===== src/rtl/adder_arbiter.sv =====
// rtl/adder_arbiter.sv - shares one handshake-wrapped adder among N_REQ requesters
// Define ADDER_ARB_RR_EN for round-robin arbitration; otherwise the lowest asserted index wins.
module adder_arbiter #(
    parameter int N_REQ = 4,
    parameter int WIDTH = 32
) (
    input  logic                     clk,
    input  logic                     rst_n,
    input  logic [N_REQ-1:0]         req_valid,
    output logic [N_REQ-1:0]         req_ready,
    input  logic [N_REQ*WIDTH-1:0]   req_a,
    input  logic [N_REQ*WIDTH-1:0]   req_b,
    output logic [N_REQ-1:0]         resp_valid,
    input  logic [N_REQ-1:0]         resp_ready,
    output logic [WIDTH:0]           resp_data,
    output logic                     op_valid,
    input  logic                     op_ready,
    output logic [WIDTH-1:0]         op_a,
    output logic [WIDTH-1:0]         op_b,
    input  logic                     res_valid,
    output logic                     res_ready,
    input  logic [WIDTH:0]           res_data,
    output logic                     busy,
    output logic [$clog2(N_REQ)-1:0] grant_id
);

    localparam int GW = $clog2(N_REQ);

    typedef enum logic [2:0] {
        IDLE,
        GRANT,
        ISSUE,
        WAIT_RES,
        DELIVER
    } state_t;

    state_t            state, state_d;
    logic [N_REQ-1:0]  req_ready_d, resp_valid_d;
    logic [WIDTH:0]    resp_data_d;
    logic              op_valid_d, res_ready_d, busy_d;
    logic [WIDTH-1:0]  op_a_d, op_b_d;
    logic [GW-1:0]     grant_id_d;
    logic [GW-1:0]     winner;
    logic              any_req;

`ifdef ADDER_ARB_RR_EN
    logic [GW-1:0]     last, last_d;

    // Scan offsets from farthest to nearest so the nearest valid index after last wins.
    always_comb begin
        int idx;
        winner  = '0;
        any_req = 1'b0;
        for (int i = N_REQ; i >= 1; i--) begin
            idx = (int'(last) + i) % N_REQ;
            if (req_valid[idx]) begin
                winner  = GW'(idx);
                any_req = 1'b1;
            end
        end
    end
`else
    always_comb begin
        winner  = '0;
        any_req = 1'b0;
        for (int i = N_REQ - 1; i >= 0; i--) begin
            if (req_valid[i]) begin
                winner  = GW'(i);
                any_req = 1'b1;
            end
        end
    end
`endif

    always_comb begin
        state_d      = state;
        req_ready_d  = req_ready;
        resp_valid_d = resp_valid;
        resp_data_d  = resp_data;
        op_valid_d   = op_valid;
        res_ready_d  = res_ready;
        op_a_d       = op_a;
        op_b_d       = op_b;
        grant_id_d   = grant_id;
`ifdef ADDER_ARB_RR_EN
        last_d       = last;
`endif
        case (state)
            IDLE: begin
                if (any_req) begin
                    grant_id_d  = winner;
                    req_ready_d = {{(N_REQ-1){1'b0}}, 1'b1} << winner;
                    state_d     = GRANT;
                end
            end
            GRANT: begin
                req_ready_d = '0;
                if (req_valid[grant_id]) begin
                    op_a_d     = req_a[int'(grant_id)*WIDTH +: WIDTH];
                    op_b_d     = req_b[int'(grant_id)*WIDTH +: WIDTH];
                    op_valid_d = 1'b1;
                    state_d    = ISSUE;
                end else begin
                    // Requester withdrew before handing over operands: no pointer update.
                    state_d = IDLE;
                end
            end
            ISSUE: begin
                if (op_valid && op_ready) begin
                    op_valid_d  = 1'b0;
                    res_ready_d = 1'b1;
                    state_d     = WAIT_RES;
                end
            end
            WAIT_RES: begin
                if (res_valid && res_ready) begin
                    resp_data_d  = res_data;
                    res_ready_d  = 1'b0;
                    resp_valid_d = {{(N_REQ-1){1'b0}}, 1'b1} << grant_id;
                    state_d      = DELIVER;
                end
            end
            DELIVER: begin
                if (resp_valid[grant_id] && resp_ready[grant_id]) begin
                    resp_valid_d = '0;
`ifdef ADDER_ARB_RR_EN
                    last_d       = grant_id;
`endif
                    state_d      = IDLE;
                end
            end
            default: state_d = IDLE;
        endcase
        busy_d = (state_d != IDLE);
    end

    always_ff @(posedge clk) begin
        if (!rst_n) begin
            state      <= IDLE;
            req_ready  <= '0;
            resp_valid <= '0;
            resp_data  <= '0;
            op_valid   <= 1'b0;
            res_ready  <= 1'b0;
            op_a       <= '0;
            op_b       <= '0;
            grant_id   <= '0;
            busy       <= 1'b0;
`ifdef ADDER_ARB_RR_EN
            last       <= GW'(N_REQ - 1);
`endif
        end else begin
            state      <= state_d;
            req_ready  <= req_ready_d;
            resp_valid <= resp_valid_d;
            resp_data  <= resp_data_d;
            op_valid   <= op_valid_d;
            res_ready  <= res_ready_d;
            op_a       <= op_a_d;
            op_b       <= op_b_d;
            grant_id   <= grant_id_d;
            busy       <= busy_d;
`ifdef ADDER_ARB_RR_EN
            last       <= last_d;
`endif
        end
    end

endmodule


===== config.mk =====
export PLATFORM = asap7
export DESIGN_NAME = adder_arbiter
export DESIGN_NICKNAME = d
export VERILOG_FILES = /design/src/rtl/adder_arbiter.sv
export SDC_FILE = /design/constraint.sdc
export NUM_CORES = 1
export LEC_CHECK = 0
export BUFFER_PORTS_ARGS = -buffer_cell BUFx4_ASAP7_75t_R
export CORE_MARGIN = 1
export CORE_UTILIZATION = 40
export CORNER = BC
export DETAILED_ROUTE_END_ITERATION = 8
export PLACE_DENSITY = 0.74
export SLEW_MARGIN = 20
export SYNTH_ARGS = -nofsm -noshare
export SYNTH_HDL_FRONTEND = slang
export SYNTH_SLANG_ARGS = --single-unit

===== constraint.sdc =====
# times in ps, capacitances in fF
create_clock -name clk -period 200 [get_ports clk]
set_input_delay 20 -clock clk [delete_from_list [all_inputs] [get_ports clk]]
set_output_delay 20 -clock clk [all_outputs]
set_load 0.5 [all_outputs]

---- Word-level counts from Yosys, hierarchy flattened ----
Index checks and enable logic that the tools add are counted.
Widths: inputs -> output; s select.
word-level totals
  bits in latches ......................... 0
  flip-flop bits (word level) ............. 113
  bits in read-only memories .............. 0
  output and inout bits ................... 110
  memories ................................ 0
  input bits .............................. 301
  bits in writable memories ............... 0
cells by class
  add/sub/neg operators ................... 0
  mux-type cells .......................... 31
  $mul .................................... 0
  equal/unequal tests ..................... 9
  bitwise logic cells ..................... 0
  shifts and indexed selects .............. 4
  reductions and logical operators ........ 16
  magnitude comparators ................... 1
  div/mod/pow operators ................... 0
operators with widths
  kind                 number
  $shiftx 128x8->32    2
  $pmux 4 s2           2
  $pmux 3 s5           1
  $mux 3               4
  $mux 4               3
  $mux 1               11
  $mux 2               5
  $ne 2x2->1 const B   5
  $reduce_and 3->1     3
  $reduce_and 2->1     4
  $reduce_bool 2->1    4
  $shl 1x2->4 const A  2
  $bmux 1 s2           3
  $eq 3x2->1 const B   2
  $pmux 1 s2           2
  $eq 3x1->1 const B   1
  $eq 3x3->1 const B   1
  $logic_and 1x1->1    3
  $logic_not 3->1      1
  $lt 2x3->1 const B   1
  $reduce_bool 3->1    1

---- Depth between registers and ports, before layout ----
Gate-level depths: netlist of the first run.
  depth in word-level cells ............... 7
  mapped depth ............................ 8

---- Worst setup path after synthesis of the first run ----
OpenSTA, ideal clock, no wires.
  path type ............................... register -> register
  start point ............................. register grant_id[1]
  end point ............................... register op_a[0]
  clock period less this slack ............ 213.6 ps
  setup time .............................. 15.2 ps
  setup slack ............................. -13.6 ps
  arrival ................................. 198.5 ps
  cell stages (with the launch flop) ...... 8
  cell sequence ........................... DFFHQNx1 > BUFx2 > OA211x2 > OR5x1 > BUFx4f > BUFx6f > NAND2x1 > OA211x2
on the way
  longest elaborated chain between the ends .. 3
  elaborated cells between the ends (all ways) .. 4
  those cells by class .................... shift (1); mux (2); reduce/logical (1)
ends and longest elaborated chain
  what                                                                       line  RTL
  start, declared                                                            24    output logic [$clog2(N_REQ)-1:0] grant_id
  start signal, assigned                                                     161   grant_id <= grant_id_d;
  parallel branches: the longest is 3 deep, another holds $shiftx 128x8->32  n/a
  end signal, assigned                                                       159   op_a <= op_a_d;
  end, declared                                                              18    output logic [WIDTH-1:0] op_a,
Several ways; the timed one is not identified. The select of a mux whose other input is x is not followed.
A chain may end at the register's enable or synchronous reset.

---- Worst setup path after layout of the first run ----
  start point ............................. register grant_id[1]
  end point ............................... register op_a[25]
Same word-level chain as after synthesis.

==> flow_metrics.tcl, run 1 <==
set metrics [dict create \
    grt_pass1_vias 9544 \
    die_w_um 18.2 \
    r2r-end "op_a[25]" \
    die_area_sq_um 332 \
    fin_crit_ps 226 \
    syn2layout_area_growth_pct 52.2 \
    p_sw_uw 830 \
    max_clock_freq_ghz 4.42 \
    cts_buffer_depth 2 \
    routedWlPerCell_um 2.17 \
    pwr-share-seq_pct 31.9 \
    slew_headroom_pct 64.8 \
    total_power_uw 3170 \
    p_leak_uw 0.121 \
    clk_latency_ps 62 \
    htree_levels 4 \
    cp-end-kind "register" \
    finalSetupViolations 67 \
    rsz0062_at_grt "true" \
    worstReg2RegStart "grant_id[1]" \
    dpl-instance-area_sq_um 148 \
    finalClockSkew_ps 3.69 \
    hp-start "op_ready" \
    cts_made_buffers 17 \
    hold_path_depth 4 \
    port_buffers 410 \
    max_slew.worst_pin.slew_ps 113 \
    synth_nets 1253 \
    pre_cts_slack_ps -15.3 \
    arrival_ps 284 \
    cp_num_buf_inv 3 \
    insertedDiodeCount 0 \
    p_clk_share_pct 36.2 \
    max_stage_delay_ps 46 \
    avgSynthCellArea_sq_um 0.110 \
    drt_iter0_drc 166 \
    drt-total-wl_mm 3.30 \
    fin_crit_sh_pct 113 \
    num_rows 59 \
    netlist_instances 952 \
    fill_cells 1385 \
    hold_violations 0 \
    cellPowerDensity_mw_per_mm2 19800 \
    nNetsFinal 1690 \
    die_h_um 18.2 \
    synth-seq-cells 113 \
    grt_max_degree 70 \
    clk_pin_slew_ps 12 \
    fin_area_sq_um 160 \
    cts.sinks 113 \
    cap_violations 0 \
    start_kind "register" \
    routed-wl-m4_um 461 \
    seqCellArea_sq_um 33.0 \
    worstPathCellList "BUFx6f > BUFx3 > BUFx10 > AND2x4 > AO21x1 > OR2x2 > OA21x2 > OA211x2" \
    mostFrequentLayoutCells "BUFx4, AO21x1, AND2x2, INVx1, DFFHQNx1" \
    m3_length_mm 1.40 \
    min_to "op_valid" \
    synth_area_sq_um 105 \
    wl_m2_mm 1.15 \
    via_count 9938 \
    grt_overflow_total 0 \
    reg2reg_depth 8 \
    layout_setup_ws_ps -26.3 \
    vdd_drop_max_uv 10600 \
    cp_slowest_cell "DFFHQNx2" \
    pin_count 411 \
    reg2reg_slack_ps -26 \
    drc 0 \
    cts-root-buf "BUFx4" \
    sw_frac_of_total_pct 26.2 \
    crit_type "register to register" \
    drtPass1Iterations 4 \
    ant_nets 0 \
    violations "setup timing" \
    slew_violations 0 \
    cpLargestDelayFamily "buffers and inverters" \
    drive_gt1_share_pct 67.1 \
    final_common_cell "BUFx4" \
    outcome "finished, violations left" \
    ys_types 27 \
    hold_ws_ps 4.44 \
    track_usage_pct 11.6 \
    post-route-util_pct 62.2 \
    dpl.hpwl_mm 2.54 \
    core_area_sq_um 257 \
    start_util_pct 40.9 \
    pwr-share-comb_pct 31.9 \
    gp_congestion 0.599 \
    viasPerCell 6.54 \
    holdCritPathClass "input port to register" \
    seq_area_frac_synth_pct 31.3 \
    cp_max_fo 46 \
    internal-power_uw 2340 \
    yosys_warnings 1 \
    cts_tree "done" \
    worst_ep_required_time_ps 258 \
    grt_pass1_wl_mm 4.85 \
    multi_input_area_sq_um 61.2 \
]
[cells in the mapped netlist (all sizes together)]
library cell | n | area share [%]
AND2 | 133 | 11
AND3 | 6 | 0.50
AND4 | 3 | 0.29
AND5 | 1 | 0.11
AO21 | 132 | 11
AO211 | 1 | 0.22
AO32 | 5 | 0.55
AOI21 | 1 | 0.11
BUF | 77 | 5.8
DFFHQN | 113 | 31
INV | 122 | 5.1
NAND2 | 67 | 5.6
NOR2 | 10 | 0.83
NOR3 | 1 | 0.15
OA21 | 72 | 7.0
OA211 | 101 | 11
OA31 | 1 | 0.21
OAI21 | 1 | 0.11
OR2 | 98 | 8.2
OR3 | 4 | 0.33
OR4 | 1 | 0.097
OR5 | 2 | 0.22
[power by group through the flow]
| stage | clock, uW | combinational (uW) | sequential (uW) |
|---|---|---|---|
| 2_1_floorplan | 0 | 588 | 1030 |
| 3_3_place_gp | 0 | 957 | 1040 |
| 3_5_place_dp | 0 | 962 | 1040 |
| 4_1_cts | 1150 | 996 | 1010 |
| 5_1_grt | 1180 | 1050 | 1020 |
| 6_report | 1150 | 1010 | 1010 |
[final cells by class]
class | count | share of cell area, %
Clock buffer | 20 | 2.93
Clock inverter | 11 | 0.802
Inverter | 122 | 3.38
Multi-Input combinational cell | 640 | 38.3
Sequential cell | 113 | 20.6
Tap cell | 118 | 2.15
Timing Repair Buffer | 495 | 31.8
[tightest hold or removal path: cells and delay by family]
family / cells / cell delay, ps
and+or+nand+nor: 2 / 27
AOI/OAI and AO/OA: 1 / 15
buffers and inverters: 1 / 15
[routing by layer]
metal / global-route usage, % / part of all wire, % / up-vias
M1: - / - / 3996
M2: 24.4 / 35 / 4962
M3: 20.6 / 42 / 718
M4: 6.67 / 14 / 262
M5: 6.07 / 8.9 / 0
M6: 0 / 0 / 0
M7: 0 / 0 / -
[registers in the layout, indices dropped and copies added (netlist names), 2 cells and up]
name / cells
grant_id: 2
state: 3
op_a: 32
op_b: 32
resp_data: 33
resp_valid: 4
req_ready: 4
[worst max path at each step]
| stage | start | to | slack, ps | depth (start not counted) |
|---|---|---|---|---|
| 3_3_place_gp | grant_id[0] | op_b[16] | -13 | 5 |
| 6_report | grant_id[1] | op_a[25] | -26 | 8 |
| 2_1_floorplan | grant_id[0] | op_a[0] | -8 | 8 |
| 4_1_cts | grant_id[1] | op_a[1] | -16 | 8 |
| 5_1_grt | grant_id[1] | op_b[14] | -22 | 8 |
| 3_5_place_dp | grant_id[0] | op_b[14] | -15 | 5 |
[kinds of logic after synthesis]
logic type | synth area share, %
AOI/OAI and AO/OA | 30.4
buffers and inverters | 10.9
DFF | 31.3
and+or+nand+nor | 27.3
[timing repair]
action,in CTS,in global routing
pin swaps,1,8
resized for setup,21,20
setup buffers,6,1
cloned,0,3
hold buffers,34,5
hold endpoints to repair,33,5
endpoints found under the setup margin,71,72
[stage by stage]
step / setup TNS [ps] / std cells
global route: -1316 / 1519
finish: -1166 / 1519
CTS: -892 / 1510
detailed placement: -743 / 1439
global placement: -598 / 1439
floorplan: -355 / 952
Note: power is estimated with default switching activity, not from simulation.
==> run 2, diff against run 1 <==
- HOLD_SLACK_MARGIN: not set -> 8.0
==> run 2 against run 1 <==
Against the previous run: the flow still finishes with violations (setup timing); clock power about the same; cell count increased by 0.33%; count of clock-buffer cells in the layout unchanged; maximum frequency increased by 1.5%; non-clock buffer count increased by 5; die area unchanged; cell area increased by 0.23%; worst hold slack improved by 5.9 ps; largest cell class unchanged; largest power group unchanged.
==> flow_metrics.tcl, run 2 (synthesized netlist as in run 1, its figures left out) <==
set metrics [dict create \
    dpl.hpwl_mm 2.54 \
    track_usage_pct 11.7 \
    sw_frac_of_total_pct 26.1 \
    hold_violations 0 \
    outcome "finished, violations left" \
    grt_max_degree 70 \
    post-route-util_pct 62.3 \
    min_to "op_b[15]" \
    worstReg2RegStart "grant_id[1]" \
    grt_pass1_wl_mm 4.87 \
    core_area_sq_um 257 \
    drc 0 \
    drt-total-wl_mm 3.31 \
    drtPass1Iterations 4 \
    reg2reg_slack_ps -23 \
    rsz0062_at_grt "true" \
    p_clk_share_pct 36.1 \
    start_util_pct 40.9 \
    insertedDiodeCount 0 \
    die_area_sq_um 332 \
    internal-power_uw 2350 \
    cp-end-kind "register" \
    vdd_drop_max_uv 10600 \
    drt_iter0_drc 206 \
    cts_buffer_depth 2 \
    top_regs "resp_data x33, op_a x32, op_b x32" \
    nNetsFinal 1695 \
    cp_num_buf_inv 3 \
    cellPowerDensity_mw_per_mm2 19800 \
    fill_cells 1383 \
    worstPathCellList "BUFx6f > BUFx3 > BUFx10 > AND2x4 > AO21x1 > OR2x2 > OA21x2 > OA211x2" \
    grt_pass1_vias 9599 \
    num_rows 59 \
    r2r-end "op_a[25]" \
    cp_max_fo 46 \
    grt_overflow_total 0 \
    clk_pin_slew_ps 13 \
    max_slew.worst_pin.slew_ps 113 \
    viasPerCell 6.56 \
    routedWlPerCell_um 2.17 \
    largest_register_ffs 33 \
    worst-path-stages 8 \
    fin_crit_sh_pct 112 \
    pwr-share-seq_pct 31.9 \
    pre_cts_slack_ps -15.3 \
    start_kind "register" \
    cpLargestDelayFamily "buffers and inverters" \
    hold_path_depth 4 \
    max_clock_freq_ghz 4.48 \
    seqCellArea_sq_um 33.0 \
    arrival_ps 281 \
    max_stage_delay_ps 46 \
    cp_slowest_cell "DFFHQNx2" \
    multi_input_area_sq_um 61.2 \
    pin_count 411 \
    finalSetupViolations 67 \
    htree_levels 4 \
    violations "setup timing" \
    worst_ep_required_time_ps 258 \
    cts_tree "done" \
    slew_violations 0 \
    slew_headroom_pct 64.6 \
    p_leak_uw 0.121 \
    p_sw_uw 828 \
    via_count 9999 \
    cts-root-buf "BUFx4" \
    syn2layout_area_growth_pct 52.5 \
    crit_start "grant_id[1]" \
    hp-start "req_b[79]" \
    gp_congestion 0.599 \
    layout_setup_ws_ps -23.0 \
    cts.sinks 113 \
    ant_nets 0 \
    mostFrequentLayoutCells "BUFx4, AO21x1, AND2x2, INVx1, DFFHQNx1" \
    fin_crit_ps 223 \
    pwr-share-comb_pct 32.0 \
    port_buffers 410 \
    die_h_um 18.2 \
    cts_made_buffers 17 \
    drive_gt1_share_pct 67.2 \
    reg2reg_depth 8 \
    finalClockSkew_ps 3.69 \
    die_w_um 18.2 \
    clk_latency_ps 62 \
    crit_type "register to register" \
    holdCritPathClass "input port to register" \
    cap_violations 0 \
    final_common_cell "BUFx4" \
    top_register "resp_data" \
]
[run 2: worst max path at each step]
stage,slack (ps),end
finish,-23,op_a[25]
global route,-22,op_b[14]
CTS,-16,op_a[1]
detailed placement,-15,op_b[14]
global placement,-13,op_b[16]
floorplan,-8,op_a[0]
[run 2: final cells by class]
class | count | area share (%)
Multi-Input combinational cell | 640 | 38.2
Timing Repair Buffer | 500 | 32.0
Sequential cell | 113 | 20.6
Inverter | 122 | 3.37
Clock buffer | 20 | 2.92
Tap cell | 118 | 2.15
Clock inverter | 11 | 0.800
[run 2: layer usage]
layer	global-route usage [%]	wire, um	vias to the layer above
M3	20.7	1410	745
M2	24.5	1150	4990
M4	6.66	467	258
M5	6.02	286	0
M6	0	0	0
M1	-	-	4006
M7	0	0	-
[run 2: metrics by stage]
step | cell area (sq um) | std cells | hold slack, ps | total power, uW | setup TNS (ps)
5_1_grt | 160 | 1524 | 8.23 | 3250 | -1314
3_3_place_gp | 148 | 1439 | 45.6 | 2000 | -598
3_5_place_dp | 148 | 1439 | 45.9 | 2000 | -743
2_1_floorplan | 105 | 952 | 32.8 | 1620 | -355
6_report | 160 | 1524 | 10.3 | 3170 | -1130
4_1_cts | 159 | 1520 | 9.45 | 3170 | -891
[run 2: repair_timing]
item / CTS / global route
cloned: 0 / 3
hold buffers: 44 / 0
setup buffers: 6 / 1
setup endpoints to repair: 71 / 72
gates resized for setup: 21 / 20
hold endpoints to repair: 44 / 0
pin swaps: 1 / 8
[run 2: power by group through the flow]
stage,Clock [uW],Combinational [uW],Sequential [uW]
6_report,1150,1020,1010
3_5_place_dp,0,962,1040
4_1_cts,1150,1000,1010
3_3_place_gp,0,957,1040
5_1_grt,1180,1050,1020
2_1_floorplan,0,588,1030
[run 2: worst reg2reg max path: cells and delay by family, from the launching register on]
family	cells	stage delay, ps
AOI/OAI and AO/OA	3	50
buffers and inverters	3	61
DFF	1	46
and+or+nand+nor	2	62
==> run 3, diff against run 2 <==
- ABC_AREA: not set -> 1
- PLACE_DENSITY: 0.74 -> 0.76
==> run 3 against run 2 <==
Against the previous run: the run ends with hold timing, setup timing unresolved; non-clock buffer count up 496; worst setup slack got worse by 27 ps; cell count is 17% higher.
==> flow_metrics.tcl, run 3 <==
set metrics [dict create \
    p_leak_uw 0.118 \
    clk_pin_slew_ps 12 \
    arrival_ps 307 \
    avgSynthCellArea_sq_um 0.133 \
    crit_type "register to register" \
    largest_register_ffs 33 \
    top_register "resp_data" \
    netlist_instances 705 \
    via_count 11900 \
    hold_ws_ps -7.18 \
    pre_cts_slack_ps 6.03 \
    insertedDiodeCount 0 \
    layout_setup_ws_ps -50.0 \
    grt_pass1_wl_mm 5.10 \
    synth.most_common_cell "INVx1" \
    total_power_uw 3250 \
    cp-end-kind "register" \
    worstReg2RegStart "grant_id[0]" \
    num_rows 56 \
    dpl.hpwl_mm 2.44 \
    async_flop_share_pct 0 \
    pin_count 411 \
    drtPass1Iterations 4 \
    cts-root-buf "BUFx4" \
    track_usage_pct 13.5 \
    cts_tree "done" \
    ys_types 23 \
    routedWlPerCell_um 2.49 \
    cts_buffer_depth 2 \
    crit_start "grant_id[0]" \
    grt_overflow_total 0 \
    mostFrequentLayoutCells "BUFx2, BUFx4, INVx1, DFFHQNx1, AOI21x1" \
    htree_levels 4 \
    hold_violations 14 \
    max_clock_freq_ghz 4.00 \
    violations "hold timing, setup timing" \
    post-route-util_pct 80.0 \
    synth_area_sq_um 93.5 \
    grt_max_degree 66 \
    synth_common_cells "INVx1, DFFHQNx1, AOI21x1" \
    syn2layout_area_growth_pct 97.0 \
    synth_ff_type "DFFHQNx1" \
    start_kind "register" \
    clk_latency_ps 64 \
    start_util_pct 40.6 \
    synth_nets 1006 \
    synth-seq-cells 113 \
    slew_headroom_pct 34.5 \
    max_slew.worst_pin.slew_ps 210 \
    synth_area_leaders "DFFHQNx1, AOI221x1, AOI21x1" \
    yosys_warnings 1 \
    ant_nets 0 \
    finalClockSkew_ps 7.21 \
    top_regs "resp_data x33, op_a x32, op_b x32" \
    yosys.area.top_type_share_pct 35.3 \
    drive_gt1_share_pct 67.2 \
    vdd_drop_max_uv 9490 \
    grt_pass1_vias 9909 \
    finalSetupViolations 65 \
    port_buffers 410 \
    drc 0 \
    viasPerCell 6.70 \
    outcome "finished, violations left" \
    fin_crit_sh_pct 125 \
    yosysTopAreaCell "DFFHQNx1" \
    drt_iter0_drc 213 \
    gp_congestion 0.594 \
    cap_violations 0 \
    dpl-instance-area_sq_um 138 \
    cts.sinks 113 \
    core_area_sq_um 230 \
    cp_max_fo 65 \
    seq_area_frac_synth_pct 35.3 \
    die_area_sq_um 299 \
    nNetsFinal 1959 \
    drt-total-wl_mm 4.45 \
    cts_made_buffers 17 \
    fin_crit_ps 250 \
    slew_violations 0 \
    final_common_cell "BUFx2" \
    worst_ep_required_time_ps 257 \
    die_w_um 17.3 \
    cellPowerDensity_mw_per_mm2 17700 \
    fin_area_sq_um 184 \
    holdCritPathClass "input port to register" \
    hp-start "req_b[121]" \
    die_h_um 17.3 \
]
-- run 3: cell types whose count changed after synthesis, moves of 17 or more --
cell and delta:
AO22x1 +64, AOI221x1 +64, NAND2x1 -41, BUFx2 -17, AND2x2 -119, AO21x1 -62, OA211x2 -100, OR2x2 -98
AOI21x1 +76
-- run 3: final cells by class --
class | count | area [sq um]
well taps | 112 | 3.27
multi-input cells | 408 | 49.7
inverters | 122 | 5.54
clock buffers | 27 | 5.80
fillers | 835 | 46.1
clock inverters | 4 | 0.292
flip-flops and latches | 113 | 33.0
repair buffers | 996 | 86.6
-- run 3: report_power, final --
| part | internal [uW] | switching (uW) | leakage, uW | total [uW] |
|---|---|---|---|---|
| registers | 956 | 37.2 | 0.0185 | 994 |
| logic | 623 | 425 | 0.0939 | 1050 |
| clock network | 824 | 387 | 0.00576 | 1210 |
| total | 2400 | 848 | 0.118 | 3250 |
-- run 3: metal layers --
layer / up-vias / GRT usage, % / wire (um)
M7: - / 0 / 6
M6: 2 / 0 / 1
M5: 4 / 5.67 / 379
M4: 360 / 5.80 / 562
M3: 1201 / 27.9 / 2280
M2: 5980 / 26.7 / 1210
M1: 4397 / - / -
-- run 3: what timing repair did --
action	in CTS	in global routing
hold buffers	248	298
endpoints found under the hold margin	108	66
setup buffers	0	2
gates resized for setup	0	10
endpoints found under the setup margin	0	82
-- run 3: kinds of logic (layout without fill, tap and decap cells) --
logic type	after synthesis	after routing	share of synthesized area, %
AO/OA/AOI/OAI	349	349	47.3
buffers and inverters	184	1149	11.7
flip-flops	113	113	35.3
AND/OR/NAND/NOR	59	59	5.82
-- run 3: critical path: stages (launching register included) --
cell,delay [ps]
DFFHQNx1,42
BUFx6f,19
NOR2x2,11
BUFx10,20
AO22x1,53
AOI221x1,12
BUFx2,18
AOI21x1,6
-- run 3: final timing paths --
| check | slack (ps) | cells after the start | to |
|---|---|---|---|
| hold reg to reg | 46 | 2 | op_b[0] |
| hold / removal | -7 | 4 | op_b[25] |
| setup reg to reg | -50 | 7 | op_a[19] |
| setup / recovery | -50 | 7 | op_a[19] |
-- run 3: metrics by stage --
| stage | TNS, ps | hold WS, ps | instances |
|---|---|---|---|
| after floorplan | 0 | 24.8 | 705 |
| after global placement | 0 | 42.5 | 1203 |
| after detailed placement | 0 | 42.6 | 1203 |
| after CTS | 0 | -20.7 | 1482 |
| after global routing | -1400 | -8.91 | 1782 |
| final | -1980 | -7.18 | 1782 |
